[config.mk]
export PLATFORM = ihp-sg13g2
export DESIGN_NAME = imm_encoder
export DESIGN_NICKNAME = d
export VERILOG_FILES = /design/src/rtl/imm_encoder.sv
export SDC_FILE = /design/constraint.sdc
export NUM_CORES = 1
export LEC_CHECK = 0
export ABC_CLOCK_PERIOD_IN_PS = 1300
export BUFFER_PORTS_ARGS = -buffer_cell sg13g2_buf_4
export CAP_MARGIN = 20
export CORE_AREA = 20 20 188 191
export DETAILED_ROUTE_END_ITERATION = 12
export DIE_AREA = 0 0 208 211
export PLACE_DENSITY_LB_ADDON = 0.12
export REMOVE_ABC_BUFFERS = 1
export SYNTH_ARGS = -nofsm -noshare
export SYNTH_HDL_FRONTEND = slang
export SYNTH_SLANG_ARGS = --single-unit
export TNS_END_PERCENT = 5
[constraint.sdc]
create_clock -name clk -period 1.3 [get_ports clk]
set_clock_uncertainty 0.05 [all_clocks]
set_input_delay 0.13 -clock clk [delete_from_list [all_inputs] [get_ports clk]]
set_output_delay 0.13 -clock clk [all_outputs]
set_load 0.05 [all_outputs]
[src/rtl/imm_encoder.sv]
// imm_encoder: packs an immediate plus register/opcode fields into an RV32I word,
// flags immediates that do not fit, and streams words with valid/ready and an address.
// Ports: clk, rst (sync, active-high), i_restart, i_valid/o_ready (input handshake),
//   i_imm, i_ImmSel, i_opcode, i_rd, i_funct3, i_rs1, i_rs2, i_funct7 (fields),
//   o_valid/i_ready (output handshake), o_instr, o_addr, o_err,
//   o_enc_cnt, o_err_cnt (statistics, built only with `define IMM_ENC_STAT_EN).
module imm_encoder #(
  parameter logic [31:0] BASE_ADDR = 32'h0000_0000,
  parameter int          ADDR_W    = 32
) (
  input  logic              clk,
  input  logic              rst,
  input  logic              i_restart,
  input  logic              i_valid,
  output logic              o_ready,
  input  logic [31:0]       i_imm,
  input  logic [2:0]        i_ImmSel,
  input  logic [6:0]        i_opcode,
  input  logic [4:0]        i_rd,
  input  logic [2:0]        i_funct3,
  input  logic [4:0]        i_rs1,
  input  logic [4:0]        i_rs2,
  input  logic [6:0]        i_funct7,
  output logic              o_valid,
  input  logic              i_ready,
  output logic [31:0]       o_instr,
  output logic [ADDR_W-1:0] o_addr,
  output logic              o_err,
  output logic [15:0]       o_enc_cnt,
  output logic [15:0]       o_err_cnt
);

  localparam logic [ADDR_W-1:0] BASE = ADDR_W'(BASE_ADDR);
  localparam logic [ADDR_W-1:0] STEP = ADDR_W'(4);

  logic [31:0]       v;
  logic [31:0]       enc;
  logic              enc_err;

  logic              valid_q, valid_d;
  logic [31:0]       instr_q, instr_d;
  logic              err_q, err_d;
  logic [ADDR_W-1:0] addr_q, addr_d;
  logic [ADDR_W-1:0] nxt_q, nxt_d;
  logic [ADDR_W-1:0] nxt_eff;
  logic              acc;
  logic              hs;

  assign v = i_imm;

  always_comb begin
    enc     = '0;
    enc_err = 1'b0;
    case (i_ImmSel)
      3'b000: begin
        enc = {v[11:0], i_rs1, i_funct3, i_rd, i_opcode};
        enc_err = !((&v[31:11]) || !(|v[31:11]));
      end
      3'b001: begin
        enc = {v[11:5], i_rs2, i_rs1, i_funct3, v[4:0], i_opcode};
        enc_err = !((&v[31:11]) || !(|v[31:11]));
      end
      3'b010: begin
        enc = {v[12], v[10:5], i_rs2, i_rs1, i_funct3,
               v[4:1], v[11], i_opcode};
        enc_err = !((&v[31:12]) || !(|v[31:12])) || v[0];
      end
      3'b011: begin
        enc = {v[20], v[10:1], v[11], v[19:12], i_rd, i_opcode};
        enc_err = !((&v[31:20]) || !(|v[31:20])) || v[0];
      end
      3'b100: begin
        enc = {v[31:12], i_rd, i_opcode};
        enc_err = |v[11:0];
      end
      default: begin
        enc = {i_funct7, i_rs2, i_rs1, i_funct3, i_rd, i_opcode};
        enc_err = 1'b0;
      end
    endcase
  end

  assign o_ready = !valid_q || i_ready;
  assign acc     = i_valid && o_ready;
  assign hs      = valid_q && i_ready;

  // nxt_q is the address the next accepted word receives; a held word
  // keeps addr_q untouched, so a restart only affects later words.
  always_comb begin
    nxt_eff = i_restart ? BASE : nxt_q;
    valid_d = acc || (valid_q && !i_ready);
    instr_d = acc ? enc : instr_q;
    err_d   = acc ? enc_err : err_q;
    addr_d  = o_ready ? nxt_eff : addr_q;
    nxt_d   = acc ? nxt_eff + STEP : nxt_eff;
  end

  always_ff @(posedge clk) begin
    if (rst) begin
      valid_q <= 1'b0;
      instr_q <= '0;
      err_q   <= 1'b0;
      addr_q  <= BASE;
      nxt_q   <= BASE;
    end else begin
      valid_q <= valid_d;
      instr_q <= instr_d;
      err_q   <= err_d;
      addr_q  <= addr_d;
      nxt_q   <= nxt_d;
    end
  end

  assign o_valid = valid_q;
  assign o_instr = instr_q;
  assign o_err   = err_q;
  assign o_addr  = addr_q;

`ifdef IMM_ENC_STAT_EN
  logic [15:0] enc_cnt_q, enc_cnt_d;
  logic [15:0] err_cnt_q, err_cnt_d;

  always_comb begin
    enc_cnt_d = enc_cnt_q;
    err_cnt_d = err_cnt_q;
    if (hs && enc_cnt_q != 16'hFFFF) enc_cnt_d = enc_cnt_q + 16'd1;
    if (hs && err_q && err_cnt_q != 16'hFFFF) err_cnt_d = err_cnt_q + 16'd1;
  end

  always_ff @(posedge clk) begin
    if (rst) begin
      enc_cnt_q <= '0;
      err_cnt_q <= '0;
    end else begin
      enc_cnt_q <= enc_cnt_d;
      err_cnt_q <= err_cnt_d;
    end
  end

  assign o_enc_cnt = enc_cnt_q;
  assign o_err_cnt = err_cnt_q;
`else
  assign o_enc_cnt = 16'd0;
  assign o_err_cnt = 16'd0;
`endif

endmodule

==> flow_summary.yaml, run 1 <==
global_routing:
  metal4_usage_pct: 0.0399
  use_metal2_pct: 16.4
  grt-ovfl-total: 0
  grt_max_degree: 17
  grt_use_total_pct: 7.20
  grt_pass1_wl_mm: 35.9
  gr-max-usage-layer: "Metal2"
  first_global_vias: 5392
  metal3_usage_pct: 12.6
  antenna_found_initial: 0
floorplanning:
  rows: 44
  taps: 0
  start_util_pct: 34.9
  dieWidth_um: 208
  core_area_mm2: 0.0279
  ios: 171
  dieArea_mm2: 0.0439
  die_h_um: 211
routing:
  finalWirelength_mm: 23.3
  wl_per_cell_um: 24.9
  vias: 4862
  metal2_length_mm: 11.8
  drc: 0
  wl_metal3_mm: 11.2
  avgViaCountPerCell: 5.20
  drt_iter0_markers: 133
  drtAntennaViolNets: 0
  first_pass_iters: 4
  wl_metal4_um: 323
placement:
  io_buffers: 138
  gp_congestion: 0.610
  hpwl_mm: 19.3
  placed_area_mm2: 0.0127
setup_path:
  criticalPathCategory: "reg2reg"
  reg2reg_slack_ns: 0.02
  path_max_fanout: 5
  r2r_cells: 6
  slowest_stage: "dfrbpq_2"
  cp-start-kind: "register"
  path_common_cell: "nand4_1"
  max_stage_delay_ns: 0.19
  cp.required_ns: 1.43
  rr_startpoint: "nxt_q[11]"
  rr_endpoint: "nxt_q[29]"
  crit_path_end_kind: "register"
  arrival_ns: 1.42
  startpoint: "nxt_q[11]"
  cp_cell_sequence: "nand4_1 -> nor4_2 -> buf_2 -> and3_2 -> nand4_1 -> mux2_1"
cells_and_area:
  n_antenna_cell: 0
  multi_input_area_mm2: 0.00426
  nFillCells: 1634
  drive_above_1_share_pct: 20.3
  final_common_cell: "buf_4"
  fin_nets: 995
  seqCellArea_mm2: 0.00480
  syn_to_final_growth_pct: 42.8
  post-route-cell-area_mm2: 0.0139
  layout_common_cells: "buf_4, tiehi, dfrbpq_1"
sta:
  drv_fanout: 1
  maxSlewHeadroom_pct: 87.5
  final-max-slew-violation-count: 0
  setup-violations-final: 0
  finalHoldViolCount: 0
  tns_ns: 0
  worstMarginPinSlew_ns: 0.313
  rsz0062_at_grt: "yes"
  fmax_mhz: 778
  min_period_ns: 1.28
  whs_ns: 0.0232
  fin_crit_sh_pct: 98.8
clock_network:
  numCtsBuffers: 17
  cts_root_buf: "buf_8"
  clock-sinks: 98
  clock_latency_ns: 0.30
  tritoncts: "done"
  htree_levels: 4
  path_clk_slew_ns: 0.03
  clk_path_buf_depth: 2
pwr:
  internal_power_mw: 6.40
  switching_share_pct: 18.8
  p_seq_share_pct: 53.4
  p_per_area_mw_per_mm2: 568
  power_frac_comb_pct: 10.9
  p_leak_nw: 957
  clockPowerShare_pct: 35.7
  p_switching_mw: 1.48
  irDropWorstVdd_uv: 13800
yosys:
  yosys_warnings: 1
  ys_seq_elements: 98
  seq_area_frac_synth_pct: 49.4
  yosys_most_used_dff: "dfrbpq_1"
  yosysUniqueCellTypes: 38
  syn_area_mm2: 0.00972
  postSynthCellCount: 612
  syn-mean-instance-area_um2: 15.9
outcome:
  violations: "fanout limit"
  status: "finished, violations left"
min_path:
  whs_path_depth: 3
  holdPathEnd: "o_valid"
  hp-start: "i_valid"
  hold_class: "in2reg"
flow_run:
  cap_violations: 0
cell families (layout without fill, tap and decap cells):
group                  after synthesis  in the layout  synth area share (%)
XOR/XNOR                            18             18                  2.69
AO/OA/AOI/OAI                       90             90                  8.84
AND/OR/NAND/NOR                    275            275                  25.1
buffers and inverters               92            287                  6.98
other                                2            130                 0.149
multiplexers                        37             37                  6.90
flip-flops                          98             98                  49.4
critical path: cells and delay by family (launching register included):
family                 cells  cell delay [ns]
AND/OR/NAND/NOR            4             0.64
flip-flops                 1             0.19
multiplexers               1             0.16
buffers and inverters      1             0.13
flip-flops by register name, summed over array words and instances, names as in the netlist:
register / cells
nxt_q: 32
o_addr: 32
o_instr: 32
o_err: 1
o_valid: 1
synth_stat cells, types with 2 or more instances:
cell type  number  share of area (%)
nand3_1        10               0.93
a21oi_1        60                5.6
a221oi_1        6               0.90
and2_1         12                1.1
nor2_1         67                5.0
nor4_1         10                1.1
xor2_1          7                1.0
nor3_1         30                2.8
nor4_2          2               0.45
or3_1           3               0.39
xnor2_1        11                1.6
nand2b_1        6               0.56
buf_1          69                5.2
nand2_1        78                5.8
nand4_1        13                1.5
a22oi_1         4               0.45
nand3b_1       22                2.9
o21ai_1        19                1.8
nor2b_1         9               0.84
inv_1          15               0.84
and3_1          5               0.65
mux2_1         37                6.9
dfrbpq_1       98                 49
buf_4           2               0.30
buf_2           4               0.37
what timing repair did:
item	in CTS	in global routing
setup buffers	4	3
hold buffers	12	0
gates cloned	0	0
gates resized for setup	10	9
hold endpoints to repair	12	0
pin swaps	8	7
endpoints found under the setup margin	7	25
layer usage:
layer	up-vias	share of wire, %
Metal1	2644	-
Metal2	2162	51
Metal3	56	48
Metal4	0	1.4
Metal5	-	0
through the flow:
stage | util (%) | setup slack (ns) | cells | power [mW]
global placement | 45.7 | 0.00658 | 885 | 5.06
finish | 49.8 | 0.0154 | 935 | 7.88
detailed placement | 45.7 | -0.0143 | 885 | 5.07
floorplan | - | -1.32 | 664 | 4.68
CTS | 49.6 | -0.0243 | 932 | 7.96
global route | 49.8 | -0.0967 | 935 | 8.14
cell type report:
cell class	instances	share of cell area, %
sequential	98	34.6
tie	130	6.80
inverter	16	0.640
timing repair buffer	240	21.4
multi-input combinational	420	30.7
clock buffer	17	5.40
clock inverter	14	0.549
power groups by stage:
| stage | clock network, mW | logic (mW) | registers [mW] |
|---|---|---|---|
| CTS | 2.89 | 0.854 | 4.21 |
| global placement | 0 | 0.818 | 4.24 |
| finish | 2.81 | 0.860 | 4.21 |
| floorplan | 0 | 0.317 | 4.36 |
| global route | 3.00 | 0.929 | 4.21 |
| detailed placement | 0 | 0.824 | 4.25 |
worst max-delay path by stage:
stage | end | slack, ns | cells past startpoint
6_report | nxt_q[29] | 0.02 | 6
5_1_grt | nxt_q[28] | -0.1 | 6
4_1_cts | nxt_q[29] | -0.02 | 6
3_5_place_dp | nxt_q[29] | -0.01 | 6
3_3_place_gp | nxt_q[29] | 0.007 | 6
2_1_floorplan | o_instr[7] | -1.32 | 5
Note: power is estimated with default switching activity, not from simulation.
==> run 2: changes to the inputs <==
Settings changed: CORE_AREA 20 20 188 191 to 20 20 267 197, DIE_AREA 0 0 208 211 to 0 0 287 217.
==> run 2 against run 1 <==
Clock-buffer cell count stayed put. Largest power group unchanged. Clock power is 1% higher. Flip-flop and latch count did not move. Final area rose by 0.91%. The run ends with fanout limit, setup timing unresolved. Register-to-register slack lost 0.08 ns. Via count shrank 1.9%. Power grew 0.80%. Global-route usage down 1.7 points. Sequential share of layout area fell by 0.33 points. Highest routed layer unchanged. Die area rose by 42%.
==> flow_summary.yaml, run 2 (synthesized netlist as in run 1, its figures left out) <==
clock_network:
  path_clk_slew_ns: 0.03
  cts_root_buf: "buf_8"
  clock_latency_ns: 0.30
  clk_path_buf_depth: 2
  tritoncts: "done"
  htree_levels: 4
  numCtsBuffers: 17
  clock-sinks: 98
sta:
  maxSlewHeadroom_pct: 87.4
  setup_slack_ns: -0.0669
  fin_crit_sh_pct: 105
  finalHoldViolCount: 0
  setup-violations-final: 8
  whs_ns: 0.0317
  drv_fanout: 1
  final-max-slew-violation-count: 0
  tns_ns: -0.289
  fmax_mhz: 732
  rsz0062_at_grt: "yes"
  worstMarginPinSlew_ns: 0.317
  min_period_ns: 1.37
routing:
  vias: 4771
  first_pass_iters: 4
  drt_iter0_markers: 123
  finalWirelength_mm: 25.7
  drc: 0
  wl_per_cell_um: 27.4
  avgViaCountPerCell: 5.09
  drtAntennaViolNets: 0
cells_and_area:
  layout_common_cells: "buf_4, dfrbpq_1, tiehi"
  multi_input_area_mm2: 0.00426
  nFillCells: 2885
  drive_above_1_share_pct: 21.2
  seqCellArea_mm2: 0.00480
  syn_to_final_growth_pct: 44.1
  fin_nets: 998
  final_common_cell: "buf_4"
  n_antenna_cell: 0
floorplanning:
  dieArea_mm2: 0.0623
  rows: 46
  die_h_um: 217
  dieWidth_um: 287
  taps: 0
  ios: 171
  core_area_mm2: 0.0429
  start_util_pct: 22.7
setup_path:
  cp-start-kind: "register"
  crit_path_end_kind: "register"
  arrival_ns: 1.50
  cp.required_ns: 1.43
  criticalPathCategory: "reg2reg"
  path_max_fanout: 8
outcome:
  status: "finished, violations left"
  violations: "fanout limit, setup timing"
global_routing:
  grt_use_total_pct: 5.54
  grt-ovfl-total: 0
  antenna_found_initial: 0
  grt_pass1_wl_mm: 39.0
  first_global_vias: 5332
  grt_max_degree: 17
flow_run:
  cap_violations: 0
min_path:
  hold_class: "in2reg"
placement:
  io_buffers: 138
  hpwl_mm: 21.5
  gp_congestion: 0.490
pwr:
  irDropWorstVdd_uv: 6330
  p_leak_nw: 1880
  p_per_area_mw_per_mm2: 567
## run 2: area by class of cell
| type | instances | area share (%) |
|---|---|---|
| flip-flops and latches | 98 | 34.3 |
| multi-input cells | 420 | 30.4 |
| repair buffers | 243 | 22.0 |
| tie cells | 130 | 6.73 |
| clock buffers | 17 | 5.35 |
| inverters | 16 | 0.635 |
| clock inverters | 14 | 0.544 |
## run 2: final timing paths
kind                            startpoint          to  slack [ns]  depth (start not counted)
worst min register to register    nxt_q[0]    nxt_q[0]        0.23                          2
worst max register to register   nxt_q[12]   nxt_q[21]       -0.07                          7
worst min-delay path             i_restart  o_addr[15]        0.03                          4
worst max-delay path             nxt_q[12]   nxt_q[21]       -0.07                          7
## run 2: power breakdown
group	total (mW)	internal, mW	switching [mW]
clock	2.85	1.87	0.975
sequential	4.20	4.17	0.0281
combinational	0.890	0.362	0.528
## run 2: worst max-delay path, stage by stage (launching register included)
cell and delay (ns):
dfrbpq_1 0.19, nand4_1 0.19, nor4_2 0.26, nand4_1 0.20, buf_4 0.14, buf_8 0.08
o21ai_1 0.08, a21oi_1 0.07
## run 2: what timing repair did
action                                 in CTS  in global routing
setup buffers                               2                  2
setup endpoints to repair                   7                 45
endpoints found under the hold margin      14                  2
pin swaps                                   9                 11
resized for setup                           6                 15
gates cloned                                0                  0
hold buffers                               14                  2
## run 2: through the flow
stage / worst slack (ns) / std cells / power [mW] / util, % / cell area, um2
3_5_place_dp: -0.0388 / 887 / 5.10 / 29.9 / 12800
3_3_place_gp: -0.0101 / 887 / 5.10 / 29.9 / 12800
5_1_grt: -0.138 / 938 / 8.25 / 32.7 / 14000
6_report: -0.0669 / 938 / 7.94 / 32.7 / 14000
4_1_cts: -0.0136 / 934 / 8.05 / 32.4 / 13900
2_1_floorplan: -1.32 / 664 / 4.68 / - / 10100
## run 2: per-layer routing
layer   up-vias  wire length [um]  track usage [%]
Metal1     2640                 -                -
Metal2     2107             13600             13.0
Metal3       24             11900             9.52
Metal4        0                99                0
Metal5        -                 0                0
==> run 3: changes to the inputs <==
Settings changed: ABC_CLOCK_PERIOD_IN_PS 1300 to 1700, PLACE_DENSITY set to 0.41, PLACE_DENSITY_LB_ADDON 0.12 to not set, RECOVER_POWER set to 50.
Clock period 1.3 ns to 1.7 ns, I/O delays scaled along.
==> run 3 against run 2 <==
Combinational power down 30%. Power down 24%. The run ends with fanout limit unresolved. Critical path depth unchanged. Setup slack better by 0.29 ns. Register-to-register slack better by 0.29 ns. Core utilization down 2.3 points. Critical endpoint unchanged. Non-clock buffer count down 41. Worst hold slack worse by 0.024 ns.
==> flow_summary.yaml, run 3 (synthesized netlist as in run 1, its figures left out) <==
outcome:
  status: "finished, violations left"
  violations: "fanout limit"
min_path:
  whs_path_depth: 3
  hold_class: "in2reg"
  hp-start: "i_rs2[1]"
  holdPathEnd: "o_instr[21]"
floorplanning:
  start_util_pct: 22.7
  core_area_mm2: 0.0429
  die_h_um: 217
  ios: 171
  dieWidth_um: 287
  taps: 0
  dieArea_mm2: 0.0623
  rows: 46
global_routing:
  metal3_usage_pct: 9.76
  grt_max_degree: 17
  use_metal2_pct: 13.1
  antenna_found_initial: 0
  gr-max-usage-layer: "Metal2"
  metal4_usage_pct: 0
  first_global_vias: 5257
  grt-ovfl-total: 0
  grt_use_total_pct: 5.65
  grt_pass1_wl_mm: 39.4
pwr:
  p_per_area_mw_per_mm2: 463
  p_leak_nw: 1910
  irDropWorstVdd_uv: 8310
  p_total_mw: 6.04
clock_network:
  tritoncts: "done"
  cts_root_buf: "buf_8"
  cts_resized: 0
  clock-sinks: 98
  clock_latency_ns: 0.30
  path_clk_slew_ns: 0.03
  numCtsBuffers: 17
  clk_path_buf_depth: 2
  htree_levels: 4
  postCtsSetupBuffers: 0
  hold_buffers: 9
sta:
  maxSlewHeadroom_pct: 87.2
  setup-violations-final: 0
  finalHoldViolCount: 0
  drv_fanout: 1
  final-max-slew-violation-count: 0
  fmax_mhz: 679
  fin_crit_sh_pct: 86.6
  rsz0062_at_grt: "no"
  worstMarginPinSlew_ns: 0.320
  min_period_ns: 1.47
routing:
  drt_iter0_markers: 200
  vias: 4726
  wl_per_cell_um: 29.0
  finalWirelength_mm: 26.0
  wl_metal4_um: 195
  avgViaCountPerCell: 5.27
  metal2_length_mm: 13.7
  drtAntennaViolNets: 0
  first_pass_iters: 4
  drc: 0
  wl_metal3_mm: 12.1
setup_path:
  crit_path_end_kind: "register"
  slowest_stage: "nor4_2"
  cp.required_ns: 1.83
  path_max_fanout: 8
  cp-start-kind: "register"
  cp_cell_sequence: "nand4_1 -> nor4_2 -> nand4_1 -> buf_1 -> buf_1 -> o21ai_1 -> a21oi_1"
  rr_startpoint: "nxt_q[13]"
  rr_endpoint: "nxt_q[21]"
  criticalPathCategory: "reg2reg"
  max_stage_delay_ns: 0.23
  arrival_ns: 1.60
  reg2reg_slack_ns: 0.23
  r2r_cells: 7
placement:
  placed_area_mm2: 0.0125
  hpwl_mm: 21.5
  dp_cells: 856
  gp_congestion: 0.482
  io_buffers: 138
cells_and_area:
  layout_common_cells: "buf_1, dfrbpq_1, tiehi"
  fin_nets: 957
  post-route-cell-area_mm2: 0.0130
  final_common_cell: "buf_1"
  final_util_pct: 30.4
  syn_to_final_growth_pct: 34.0
  nFillCells: 2943
  layoutNonFillerInstCount: 897
  drive_above_1_share_pct: 11.7
  n_antenna_cell: 0
flow_run:
  cap_violations: 0
run 3: cell type report:
class	count	area, um2	share of cell area, %
Clock buffer	17	749	5.75
Clock inverter	14	76.2	0.585
Inverter	16	88.9	0.682
Multi-Input combinational cell	420	4230	32.4
Sequential cell	98	4800	36.8
Tie cell	130	943	7.24
Timing Repair Buffer	202	2140	16.4
run 3: power by group:
| part | internal, mW | switching [mW] |
|---|---|---|
| combinational | 0.220 | 0.400 |
| sequential | 3.19 | 0.0188 |
| clock | 1.43 | 0.768 |
run 3: worst max-delay path: cells and delay by family (launching register included):
family | cells | cell delay, ns
AND/OR/NAND/NOR | 3 | 0.61
AO/OA/AOI/OAI | 2 | 0.18
flip-flops | 1 | 0.22
buffers and inverters | 2 | 0.29
run 3: per-layer routing:
metal,share of wire [%],vias up
Metal1,-,2554
Metal2,53,2149
Metal3,47,23
Metal4,0.75,0
Metal5,0,-
run 3: stage by stage:
step                worst slack [ns]  TNS, ns  hold slack, ns
floorplan                     -0.916   -62.03           0.173
global placement               0.276        0           0.222
detailed placement             0.234        0           0.221
CTS                            0.218        0         0.00428
global route                   0.110        0         0.00577
finish                         0.227        0         0.00769
run 3: worst max-delay path by stage:
stage                     depth (start not counted)  startpoint         end  slack (ns)
final                                             7   nxt_q[13]   nxt_q[21]        0.23
after global routing                              8     o_valid   nxt_q[14]        0.11
after CTS                                         8     o_valid   nxt_q[14]        0.22
after detailed placement                          7   nxt_q[13]   nxt_q[21]        0.23
after global placement                            8   i_restart   nxt_q[21]        0.28
after floorplan                                   5     o_valid  o_instr[7]       -0.92
